**config.mk**
```make
export PLATFORM = ihp-sg13g2
export DESIGN_NAME = pc_sequencer
export DESIGN_NICKNAME = d
export VERILOG_FILES = /design/src/rtl/pc_sequencer_pkg.sv /design/src/rtl/pc_plus1.sv /design/src/rtl/pc_sequencer_next_pc_mux.sv /design/src/rtl/pc_sequencer.sv
export SDC_FILE = /design/constraint.sdc
export NUM_CORES = 1
export LEC_CHECK = 0
export BUFFER_PORTS_ARGS = -buffer_cell sg13g2_buf_2
export CORE_UTILIZATION = 50
export DETAILED_ROUTE_END_ITERATION = 10
export PLACE_DENSITY = 0.75
export SLEW_MARGIN = 20
export SYNTH_ARGS = -nofsm -noshare
export SYNTH_HDL_FRONTEND = slang
export SYNTH_SLANG_ARGS = --single-unit
```
**constraint.sdc**
```tcl
create_clock -name Clk -period 5.8 [get_ports Clk]
set_clock_uncertainty 0.15 [all_clocks]
set_input_delay 0.29 -clock Clk [delete_from_list [all_inputs] [get_ports Clk]]
set_output_delay 0.29 -clock Clk [all_outputs]
set_load 0.005 [all_outputs]
```
**src/rtl/pc_sequencer_pkg.sv**
```systemverilog
// Shared definitions for the program-counter sequencer: FSM states,
// reset address default and instruction field widths.
package pc_sequencer_pkg;

  typedef enum logic [1:0] {
    ST_BOOT   = 2'd0,
    ST_RUN    = 2'd1,
    ST_HALTED = 2'd2
  } state_t;

  localparam logic [31:0] RESET_PC_DEFAULT = 32'h0000_0000;
  localparam int          OFFSET_W         = 16;
  localparam int          JTARGET_W        = 26;

endpackage

```
**src/rtl/pc_plus1.sv**
```systemverilog
// PCPlus1 incrementer: word address plus one, wrapping modulo 2^32.
module pc_plus1 (
  input  logic [31:0] pc,
  output logic [31:0] pc_next1
);

  assign pc_next1 = pc + 32'd1;

endmodule

```
**src/rtl/pc_sequencer_next_pc_mux.sv**
```systemverilog
// Redirect priority (jump-register > jump > branch > sequential) and the
// target arithmetic for the next fetch address.
module next_pc_mux
  import pc_sequencer_pkg::*;
(
  input  logic [31:0]          pc_next1,
  input  logic                 branch,
  input  logic [OFFSET_W-1:0]  branch_offset,
  input  logic                 jump,
  input  logic [JTARGET_W-1:0] jump_target,
  input  logic                 jump_reg,
  input  logic [31:0]          reg_target,
  output logic [31:0]          next_pc
);

  logic [31:0] offset_ext;

  assign offset_ext = {{(32-OFFSET_W){branch_offset[OFFSET_W-1]}}, branch_offset};

  // Pick the highest-priority redirect; the branch add wraps silently.
  always_comb begin
    next_pc = pc_next1;
    if (jump_reg) begin
      next_pc = reg_target;
    end else if (jump) begin
      next_pc = {pc_next1[31:JTARGET_W], jump_target};
    end else if (branch) begin
      next_pc = pc_next1 + offset_ext;
    end else begin
      next_pc = pc_next1;
    end
  end

endmodule

```
**src/rtl/pc_sequencer.sv**
```systemverilog
// Program-counter stage: PC register, boot/run/halted FSM and the
// retired-instruction counter.
module pc_sequencer
  import pc_sequencer_pkg::*;
#(
  parameter logic [31:0] RESET_PC = RESET_PC_DEFAULT,
  parameter int          CNT_W    = 32
) (
  input  logic                 Clk,
  input  logic                 Rst_n,
  input  logic                 Stall,
  input  logic                 Halt,
  input  logic                 Branch,
  input  logic [OFFSET_W-1:0]  BranchOffset,
  input  logic                 Jump,
  input  logic [JTARGET_W-1:0] JumpTarget,
  input  logic                 JumpReg,
  input  logic [31:0]          RegTarget,
  output logic [31:0]          PC,
  output logic [31:0]          PCNext1,
  output logic                 PCValid,
  output logic                 Halted,
  output logic [CNT_W-1:0]     RetiredCount
);

  localparam logic [CNT_W-1:0] CNT_ONE  = {{(CNT_W-1){1'b0}}, 1'b1};
  localparam logic [CNT_W-1:0] CNT_ZERO = {CNT_W{1'b0}};

  state_t           state_r, state_n;
  logic [31:0]      pc_r, pc_n;
  logic [31:0]      mux_pc_s;
  logic [CNT_W-1:0] cnt_r, cnt_n;
  logic             pc_valid_r;
  logic             halted_r;

  pc_plus1 u_pc_plus1 (
    .pc       (pc_r),
    .pc_next1 (PCNext1)
  );

  next_pc_mux u_next_pc_mux (
    .pc_next1      (PCNext1),
    .branch        (Branch),
    .branch_offset (BranchOffset),
    .jump          (Jump),
    .jump_target   (JumpTarget),
    .jump_reg      (JumpReg),
    .reg_target    (RegTarget),
    .next_pc       (mux_pc_s)
  );

  // Next-state logic: stall outranks halt, halt outranks any redirect.
  always_comb begin
    state_n = state_r;
    pc_n    = pc_r;
    cnt_n   = cnt_r;
    case (state_r)
      ST_BOOT: begin
        state_n = ST_RUN;
      end
      ST_RUN: begin
        if (Stall) begin
          state_n = ST_RUN;
        end else if (Halt) begin
          state_n = ST_HALTED;
          cnt_n   = cnt_r + CNT_ONE;
        end else begin
          pc_n  = mux_pc_s;
          cnt_n = cnt_r + CNT_ONE;
        end
      end
      ST_HALTED: begin
        state_n = ST_HALTED;
      end
      default: begin
        state_n = ST_BOOT;
      end
    endcase
  end

  // State, PC, counter and the status flags that follow the next state.
  always_ff @(posedge Clk) begin
    if (!Rst_n) begin
      state_r    <= ST_BOOT;
      pc_r       <= RESET_PC;
      cnt_r      <= CNT_ZERO;
      pc_valid_r <= 1'b0;
      halted_r   <= 1'b0;
    end else begin
      state_r    <= state_n;
      pc_r       <= pc_n;
      cnt_r      <= cnt_n;
      pc_valid_r <= (state_n == ST_RUN);
      halted_r   <= (state_n == ST_HALTED);
    end
  end

  assign PC           = pc_r;
  assign PCValid      = pc_valid_r;
  assign Halted       = halted_r;
  assign RetiredCount = cnt_r;

endmodule

```
==> After elaboration in Yosys (flattened, before gate mapping) <==
Index checks and enable logic that the tools add are counted.
{ "totals": {"regBits": 68, "latch_bits": 0, "ramBits": 0, "rom_bits": 0, "inputBits": 81, "output_inout_bits": 98, "elab_cells": 23, "memories": 0} }
{ "classes": {"addsub": 3, "n_mul": 0, "div_mod_pow": 0, "order_cmp": 0, "eq_ne": 4, "shift": 0, "n_mux": 6, "n_bitwise": 2, "n_reduce_logical": 3} }
{ "op_table": {"columns": ["op", "count"], "rows": [
  ["$mux W32", 3],
  ["$add A32 B1 Y32 const B", 2],
  ["$add A32 B32 Y32", 1],
  ["$pmux W2 S3", 1],
  ["$eq A2 B1 Y1 const B", 2],
  ["$eq A2 B2 Y1 const B", 2],
  ["$mux W2", 2],
  ["$reduce_and A3 Y1", 1],
  ["$logic_not A2 Y1", 1],
  ["$not A1 Y1", 2],
  ["$reduce_and A2 Y1", 1]
]} }

==> Depth between registers and ports, before layout <==
Gate-level depths: netlist of the first run.
{ "logic_depth": {"ltp_word": 5, "ltp_mapped": 17, "depth_no_buf": 13} }

==> Cells and area by module <==
From an unflattened synthesis of the first run, not the netlist that was laid out.
{ "hier_totals": {"cells_unflattened": 821, "hier_area_um2": 11139.5} }
{ "modules_own_cells": {"columns": ["mod", "n_inst", "cells_per_inst", "area_each_um2", "seq_area_each_um2"], "rows": [
  ["pc_sequencer", 1, 293, 5717.2, 3233.3],
  ["next_pc_mux", 1, 445, 4449.8, 0.0],
  ["pc_plus1", 1, 83, 972.5, 0.0]
]} }

==> Worst setup path before layout of the first run <==
Ideal clock, no wire load.
{ "synth_timing": {"path_kind": "flip-flop to flip-flop", "start": "register pc_r[7], in the netlist PC[7]", "end": "register pc_r[30], in the netlist PC[30]", "setup_time_ns": 0.135, "arrival_ns": 2.251, "required_ns": 5.515, "setup_slack_ns": 3.264, "stages_incl_launch_ff": 17, "path_buffers": 3, "synth_period_minus_slack_ns": 2.536, "path_cell_list": "dfrbpq_1 -> buf_16 -> nand4_1 -> buf_4 -> nor4_2 -> nand3_1 -> xor2_1 -> inv_1 -> a221oi_1 -> nand4_1 -> and3_1 -> buf_8 -> o21ai_1 -> nand3_1 -> nand2_2 -> mux2_1 -> nor4_2"} }
{ "synth_via": {"elab_chain_len": 5} }
{ "synth_rtl": {"columns": ["element", "line", "source"], "rows": [
  ["start: declaration", "pc_sequencer.sv:30", "logic [31:0] pc_r, pc_n;"],
  ["start signal: assignment", "pc_sequencer.sv:91", "pc_r <= pc_n;"],
  ["$add A32 B1 Y32", "pc_plus1.sv:7", "assign pc_next1 = pc + 32'd1;"],
  ["named net PCNext1[14]", "pc_sequencer.sv:20", "output logic [31:0] PCNext1,"],
  ["$add A32 B32 Y32", "pc_sequencer_next_pc_mux.sv:28", "next_pc = pc_next1 + offset_ext;"],
  ["$mux W32", "pc_sequencer_next_pc_mux.sv:27", "end else if (branch) begin"],
  ["$mux W32", "pc_sequencer_next_pc_mux.sv:25", "end else if (jump) begin"],
  ["$mux W32", "pc_sequencer_next_pc_mux.sv:23", "if (jump_reg) begin"]
]} }
The timed path passes the listed nets, and every way through them passes these cells.
A chain may end at the register's enable or synchronous reset.

==> Worst setup path in the final report of the first run <==
{ "layout_timing": {"start": "register pc_r[2], in the netlist PC[2]", "end": "register pc_r[27], in the netlist PC[27]"} }
{ "layout_via": {"elab_chain_len": 5} }
{ "layout_rtl": {"columns": ["element", "line"], "rows": [
  ["$add A32 B1 Y32 (*)", "pc_plus1.sv:7"],
  ["$add A32 B32 Y32", "pc_sequencer_next_pc_mux.sv:28"],
  ["$mux W32", "pc_sequencer_next_pc_mux.sv:27"],
  ["$mux W32 (*)", "pc_sequencer_next_pc_mux.sv:25"],
  ["$mux W32 (*)", "pc_sequencer_next_pc_mux.sv:23"]
]} }
Every way passes the cells marked *; elsewhere a longest branch is shown, timed or not.

==> results of run 1 <==
## power by group through the flow
stage	Combinational, mW	Sequential (mW)	Clock, mW
global route	0.206	0.641	0.631
detailed placement	0.183	0.645	0
floorplan	0.134	0.641	0
CTS	0.185	0.640	0.611
finish	0.187	0.640	0.601
global placement	0.182	0.645	0
## flip-flops by register name, indices dropped and copies added, names as in the netlist
register,cells
PC,32
RetiredCount,32
PCValid,1
state_r,1
## worst register-to-register path, stage by stage, from the launching register on
cell	delay (ns)
dfrbpq_1	0.23
buf_1	0.17
nand4_1	0.30
nor4_2	0.29
nand3_1	0.19
xor2_1	0.16
inv_1	0.11
a221oi_1	0.24
nand4_1	0.17
and3_1	0.18
buf_1	0.17
a22oi_1	0.21
nand4_1	0.15
a221oi_1	0.23
xnor2_1	0.14
a21oi_1	0.08
## kinds of logic (layout without fill, tap and decap cells)
logic type	Yosys count	in the layout	synth area share (%)
AOI/OAI and AO/OA	157	157	13.1
xor gates and xnor gates	98	98	11.9
buffers and inverters	116	308	11.5
DFF	66	66	27.2
muxes	19	19	2.90
other	1	66	0.0610
and+or+nand+nor	424	424	33.3
## layout make-up
cell class / count / area [µm²] / share of cell area, %
tie: 66 / 479 / 3.40
sequential: 66 / 3230 / 22.9
multi-input combinational: 698 / 7290 / 51.7
timing repair buffer: 243 / 2090 / 14.8
clock buffer: 17 / 749 / 5.31
inverter: 34 / 187 / 1.33
clock inverter: 14 / 76.2 / 0.540
## layout by cell type, fill, tap and decap left out, drive strengths merged
| cell | n |
|---|---|
| buf | 260 |
| nor2 | 86 |
| nand2 | 85 |
| xnor2 | 71 |
| o21ai | 70 |
| dfrbpq | 66 |
| tiehi | 66 |
| a21oi | 53 |
| nand3 | 49 |
| inv | 48 |
| nor3 | 37 |
| and2 | 34 |
| nand4 | 28 |
| xor2 | 27 |
| nor4 | 21 |
| nand2b | 19 |
| mux2 | 19 |
| a221oi | 16 |
| and3 | 15 |
| and4 | 11 |
| a22oi | 11 |
| or3 | 11 |
| nand3b | 10 |
| nor2b | 9 |
| a21o | 7 |
| or2 | 5 |
| or4 | 4 |
## worst min-delay path by stage
stage	from	to	slack, ns	depth (start not counted)
2_1_floorplan	RetiredCount[5]	RetiredCount[5]	0.15	2
4_1_cts	Halt	PCValid	0.02	2
5_1_grt	Halt	PCValid	0.009	2
6_report	Halt	PCValid	0.02	2
3_5_place_dp	RetiredCount[5]	RetiredCount[5]	0.17	2
3_3_place_gp	RetiredCount[5]	RetiredCount[5]	0.16	2
## layer usage
metal   vias up  part of all wire [%]
Metal4        0                   4.3
Metal5        -                     0
Metal2     3140                    48
Metal3      232                    47
Metal1     3523                     -
==> results.yml, run 1 <==
run_status:
  outcome: "finished with violations"
  violations: "max-fanout violations"
critical_path:
  rrSetupSlack_ns: 2.49
  timing.rr.start: "PC[2]"
  crit_chain: "buf_1, nand4_1, nor4_2, nand3_1, xor2_1, inv_1, a221oi_1, nand4_1, and3_1, buf_1, a22oi_1, nand4_1, a221oi_1, xnor2_1, a21oi_1"
  cp_common_cell: "nand4_1"
  cp-startpoint: "PC[2]"
  critPathArrivalTime_ns: 3.31
  cpPeakStageDelay_ns: 0.30
  path_depth: 15
  critPathKind: "register to register"
  r2r_cells: 15
  worstSetupStartpointType: "register"
  path_max_fanout: 7
  endpoint_kind: "register"
  rr_endpoint: "PC[27]"
  path_delay_family: "simple AND/OR/NAND/NOR gates"
  crit_end: "PC[27]"
  critPathSlowestCell: "nand4_1"
  cp_num_buf_inv: 3
  required_ns: 5.80
timing:
  max-slew-margin-rel_pct: 83.5
  setup_slack_ns: 2.49
  period_minus_slack_ns: 3.31
  post-route-period-util_pct: 57.0
  final_hold_viol_count: 0
  drv_fanout: 1
  setup_viol: 0
  slew_violations: 0
  tns_ns: 0
  worst_pin_slew_ns: 0.414
  hold_slack_ns: 0.0166
  rsz0062_at_grt: "false"
  timing.fmax_mhz: 302
yosys:
  syn_area_um2: 11900
  synth_seq_cells: 66
  ys_types: 41
  synth_warnings: 1
  synth_ff_type: "dfrbpq_1"
  yosysTopAreaCell: "dfrbpq_1"
  syn_inst: 881
  synth_top_area_share_pct: 27.2
  synth_area_leaders: "dfrbpq_1 (27%), xnor2_1 (8.7%), o21ai_1 (5.3%), nor2_1 (5.2%), nand2_1 (5.1%)"
  yosysMostFrequentCell: "nor2_1"
  synth_common_cells: "nor2_1 (85), nand2_1 (84), xnor2_1 (71), o21ai_1 (70), dfrbpq_1 (66)"
  yosysSeqAreaShare_pct: 27.2
  synth.avg_cell_area_um2: 13.5
clock_network:
  cts_max_path_buffers: 2
  clockRootBuffer: "buf_8"
  clkSinkCount: 66
  cts_setup_buffers: 0
  cts_inserted_buffers: 17
  cts_hold_buf: 0
  ctsResizeCount: 0
  clk_pin_slew_ns: 0.03
  cts_max_level: 4
  clkLatencyLatePin_ns: 0.30
  tritoncts: "done"
routing:
  dr.first_iter.drc_count: 473
  drtPass1Iterations: 4
  wl_metal4_um: 1300
  drt-metal2-wl_um: 14700
  dr_wl_metal3_um: 14500
  totalWireLength_um: 30500
  num_vias: 6895
  drc: 0
  viasPerCell: 6.06
  wl_per_cell_um: 26.8
  ant_nets: 0
grt:
  grtUsageTotal_pct: 11.3
  grt_pass1_vias: 6830
  grt_overflow_total: 0
  grt_pass1_wl_um: 46400
  grt_antenna_before_repair: 0
  busiest_layer: "Metal2"
  global_route.usage.metal4_pct: 0.361
  gr-usage-metal3_pct: 19.0
  grt_max_degree: 17
  grtUsagemetal2_pct: 26.5
place:
  dp_hpwl_um: 24500
  placed_area_um2: 13300
  place_congestion: 0.575
  preCtsSetupSlack_ns: 2.60
  portBuffers: 178
  dp_cells: 1107
min_path:
  min_path_type: "input pin to register"
run:
  maxCapViolations: 0
floorplanning:
  die_h_um: 189
  die_w_um: 189
  core-area_um2: 23200
  io_pins: 179
  start_util_pct: 51.3
  n_tap_cell: 0
  num_rows: 40
  dieArea_um2: 35800
power:
  p_sw_share_pct: 20.9
  vdd_drop_max_v: 0.00247
  p_switching_uw: 298
  clockPowerShare_pct: 42.1
  p_per_area_nw_per_um2: 101
  total_power_mw: 1.43
  seqPwrFrac_pct: 44.8
  p_int_mw: 1.13
  p_leak_nw: 639
  p_comb_share_pct: 13.1
finish:
  fillerInstances: 1295
  stdcell_area_um2: 14100
  drive_gt1_share_pct: 18.9
  area_growth_pct: 18.5
  layout.nets: 1207
  num_antenna_cells: 0
  final_util_pct: 60.7
  fin_cells: 1138
Power figures use the tool's default switching activity.
==> run 2, diff against run 1 <==
Clock period 5.8 ns to 3.4 ns, I/O delays scaled along.
==> run 2 against run 1 <==
- the run still ends with max-fanout violations unresolved
- clock-buffer cell count stayed put
- routed wire length grew 3.6%
- final area grew 3.0%
- sequential cell count stayed put
- critical path type unchanged
- largest power group unchanged
- final cell count up 2.8%
- highest routed layer is now Metal5
==> results.yml, run 2 (synthesized netlist as in run 1, its figures left out) <==
critical_path:
  endpoint_kind: "register"
  cp-startpoint: "PC[1]"
  worstSetupStartpointType: "register"
  rr_endpoint: "PC[18]"
  required_ns: 3.42
  timing.rr.start: "PC[1]"
  critPathArrivalTime_ns: 3.25
  r2r_cells: 14
  path_max_fanout: 8
  rrSetupSlack_ns: 0.17
  critPathKind: "register to register"
timing:
  setup_viol: 0
  tns_ns: 0
  worst_pin_slew_ns: 0.547
  rsz0062_at_grt: "false"
  final_hold_viol_count: 0
  period_minus_slack_ns: 3.23
  setup_slack_ns: 0.171
  post-route-period-util_pct: 95.0
  max-slew-margin-rel_pct: 78.2
  timing.fmax_mhz: 310
  drv_fanout: 1
  hold_slack_ns: 0.0100
  slew_violations: 0
routing:
  totalWireLength_um: 31600
  drtPass1Iterations: 5
  num_vias: 7128
  viasPerCell: 6.09
  ant_nets: 0
  wl_per_cell_um: 27.0
  wl_metal4_um: 1570
  drt-metal2-wl_um: 15300
  drc: 0
  dr.first_iter.drc_count: 525
  dr_wl_metal3_um: 14700
power:
  p_leak_nw: 625
  vdd_drop_max_v: 0.00784
  p_per_area_nw_per_um2: 169
finish:
  fillerInstances: 1278
  most-common-layout-cells: "buf_2 (179), nor2_1 (85), nand2_1 (84)"
  layout.nets: 1239
  drive_gt1_share_pct: 18.5
  final_common_cell: "buf_2"
  area_growth_pct: 22.0
  fin_cells: 1170
  num_antenna_cells: 0
floorplanning:
  num_rows: 40
  core-area_um2: 23200
  start_util_pct: 51.3
  dieArea_um2: 35800
  die_w_um: 189
  io_pins: 179
  n_tap_cell: 0
  die_h_um: 189
clock_network:
  tritoncts: "done"
  cts_max_path_buffers: 2
  clkLatencyLatePin_ns: 0.30
  cts_max_level: 4
  ctsResizeCount: 0
  clockRootBuffer: "buf_8"
  clk_pin_slew_ns: 0.03
  clkSinkCount: 66
  cts_inserted_buffers: 17
min_path:
  min_to: "PC[12]"
  hold_path_depth: 4
  min_path_type: "input pin to register"
  min_from: "JumpTarget[12]"
place:
  portBuffers: 178
  dp_cells: 1110
  dp_hpwl_um: 24900
  place_congestion: 0.578
  preCtsSetupSlack_ns: 0.299
grt:
  grt_pass1_vias: 6983
  grt_pass1_wl_um: 47400
  grt_max_degree: 17
  grt_antenna_before_repair: 0
  grt_overflow_total: 0
  grtUsageTotal_pct: 11.5
run_status:
  outcome: "finished with violations"
  violations: "max-fanout violations"
run:
  maxCapViolations: 0
run 2: stage by stage:
stage	total power [mW]	instance area (µm²)	utilization, %
finish	2.46	14500	62.5
global route	2.54	14500	62.5
CTS	2.46	14400	62.2
detailed placement	1.41	13300	57.3
global placement	1.41	13300	57.3
floorplan	1.32	12400	-
run 2: worst max-delay path, stage by stage, from the launching register on:
cell	delay, ns
dfrbpq_1	0.18
buf_1	0.15
buf_1	0.16
and4_1	0.21
nand4_1	0.29
nor2_1	0.28
xor2_1	0.26
and2_1	0.22
nand4_1	0.23
nor2_1	0.13
o21ai_1	0.09
xnor2_1	0.08
a21oi_1	0.08
a221oi_1	0.19
dlygate4sd3_1	0.42
run 2: area by class of cell:
type | count | area (µm²) | area share [%]
multi-input cells | 698 | 7290 | 50.2
flip-flops and latches | 66 | 3230 | 22.3
repair buffers | 275 | 2510 | 17.3
clock buffers | 17 | 749 | 5.16
tie cells | 66 | 479 | 3.30
inverters | 34 | 187 | 1.29
clock inverters | 14 | 76.2 | 0.525
run 2: how the worst max path moves through the flow:
stage	cells past startpoint	endpoint
floorplan	16	PC[30]
global placement	14	PC[30]
detailed placement	14	PC[30]
CTS	14	PC[30]
global route	14	PC[18]
finish	14	PC[18]
run 2: per-layer routing:
| metal | part of all wire [%] | track usage [%] | up-vias |
|---|---|---|---|
| Metal1 | - | - | 3588 |
| Metal2 | 49 | 27.4 | 3266 |
| Metal3 | 46 | 19.1 | 272 |
| Metal4 | 5.0 | 0.249 | 2 |
| Metal5 | 0.016 | 0 | - |
run 2: power by group:
part / internal, mW / switching, mW
Clock: 0.716 / 0.312
Sequential: 1.07 / 0.0166
Combinational: 0.150 / 0.188
run 2: what timing repair did:
item	4_1_cts	5_1_grt
endpoints found under the setup margin	0	4
endpoints found under the hold margin	16	1
setup buffers	0	9
hold buffers	19	1
==> run 3, diff against run 2 <==
Settings changed: CORE_ASPECT_RATIO from default to 0.9.
==> run 3 against run 2 <==
- the run still ends with max-fanout violations unresolved
- maximum frequency increased by 1.3%
- routed wire length decreased by 3.4%
- total power decreased by 0.21%
- critical path depth increased by 1
- non-clock buffer count increased by 2
- largest power group unchanged
- register-to-register slack improved by 0.04 ns
- die area about the same
- via count decreased by 1.1%
- critical endpoint unchanged
==> results.yml, run 3 (synthesized netlist as in run 1, its figures left out) <==
run_status:
  outcome: "finished with violations"
  violations: "max-fanout violations"
grt:
  grt_pass1_vias: 6923
  grt_max_degree: 17
  gr-usage-metal3_pct: 17.6
  grt_pass1_wl_um: 46600
  busiest_layer: "Metal2"
  grtUsageTotal_pct: 11.1
  grt_overflow_total: 0
  grt_antenna_before_repair: 0
  grtUsagemetal2_pct: 27.3
  global_route.usage.metal4_pct: 0.368
finish:
  final_common_cell: "buf_2"
  most-common-layout-cells: "buf_2 (179), nor2_1 (84), nand2_1 (84)"
  area_growth_pct: 22.6
  num_antenna_cells: 0
  layout.nets: 1241
  drive_gt1_share_pct: 18.8
  fin_cells: 1172
clock_network:
  clockRootBuffer: "buf_8"
  tritoncts: "done"
  cts_inserted_buffers: 17
  clkLatencyLatePin_ns: 0.30
  cts_max_path_buffers: 2
  clk_pin_slew_ns: 0.03
  clkSinkCount: 66
  cts_max_level: 4
routing:
  num_vias: 7051
  drtPass1Iterations: 5
  viasPerCell: 6.02
  drc: 0
  ant_nets: 0
  wl_per_cell_um: 26.0
  totalWireLength_um: 30500
  dr.first_iter.drc_count: 499
floorplanning:
  io_pins: 179
  die_h_um: 181
  dieArea_um2: 35800
  die_w_um: 198
  num_rows: 38
  start_util_pct: 51.1
  n_tap_cell: 0
  core-area_um2: 23300
power:
  p_leak_nw: 626
  vdd_drop_max_v: 0.00246
  p_switching_uw: 509
  seqPwrFrac_pct: 44.6
  p_int_mw: 1.94
  clockPowerShare_pct: 41.7
  p_sw_share_pct: 20.8
  p_per_area_nw_per_um2: 168
  p_comb_share_pct: 13.7
critical_path:
  crit_chain: "buf_1, nor4_1, nor4_2, buf_2, a221oi_1, nor4_1, o21ai_1, nand4_1, and3_1, nor3_1, o21ai_1, xnor2_1, a21oi_1, a221oi_1, dlygate4sd3_1"
  critPathSlowestCell: "dlygate4sd3_1"
  endpoint_kind: "register"
  worstSetupStartpointType: "register"
  critPathKind: "register to register"
  path_max_fanout: 8
  required_ns: 3.43
  critPathArrivalTime_ns: 3.21
  cpPeakStageDelay_ns: 0.42
place:
  dp_hpwl_um: 24100
  portBuffers: 178
  place_congestion: 0.578
  preCtsSetupSlack_ns: 0.374
  dp_cells: 1109
timing:
  final_hold_viol_count: 0
  period_minus_slack_ns: 3.19
  post-route-period-util_pct: 93.7
  worst_pin_slew_ns: 0.520
  setup_viol: 0
  setup_slack_ns: 0.213
  tns_ns: 0
  max-slew-margin-rel_pct: 79.3
  drv_fanout: 1
  slew_violations: 0
  timing.fmax_mhz: 314
  hold_slack_ns: 0.0128
run:
  maxCapViolations: 0
min_path:
  min_path_type: "input pin to register"
run 3: power by group through the flow:
stage / registers (mW) / clock network, mW / logic [mW]
after floorplan: 1.09 / 0 / 0.229
after global placement: 1.10 / 0 / 0.309
after detailed placement: 1.10 / 0 / 0.312
after CTS: 1.09 / 1.04 / 0.327
after global routing: 1.09 / 1.08 / 0.370
final: 1.09 / 1.02 / 0.336
run 3: per-layer routing:
metal | vias up | wire length, µm
Metal1 | 3591 | -
Metal3 | 233 | 13500
Metal4 | 3 | 1280
Metal2 | 3224 | 15700
Metal5 | - | 17
run 3: stage by stage:
stage / power, mW / utilization, % / area [µm²]
finish: 2.45 / 62.6 / 14600
global route: 2.54 / 62.6 / 14600
CTS: 2.46 / 61.9 / 14400
detailed placement: 1.41 / 57.0 / 13300
global placement: 1.41 / 57.0 / 13300
floorplan: 1.32 / - / 12400
run 3: area by class of cell:
class	instances	area [µm²]
tie cells	66	479
flip-flops and latches	66	3230
multi-input cells	698	7310
repair buffers	277	2560
clock inverters	14	76.2
clock buffers	17	749
inverters	34	187
fillers	1260	8710
run 3: worst paths after layout:
path | from | endpoint | slack (ns) | depth (start not counted)
max reg2reg | PC[2] | PC[18] | 0.21 | 15
max | PC[2] | PC[18] | 0.21 | 15
min | RegTarget[12] | PC[12] | 0.01 | 3
min reg2reg | PC[4] | PC[4] | 0.18 | 2
run 3: critical path: cells and delay by family, from the launching register on:
kind / cells / cell delay [ns]
xor gates and xnor gates: 1 / 0.09
and+or+nand+nor: 6 / 1.01
DFF: 1 / 0.20
AOI/OAI and AO/OA: 5 / 0.90
buffers and inverters: 3 / 0.70
run 3: repair_timing:
action	CTS	global route
hold endpoints to repair	16	4
setup endpoints to repair	0	2
hold buffers	19	4
setup buffers	0	9
resized for setup	0	2
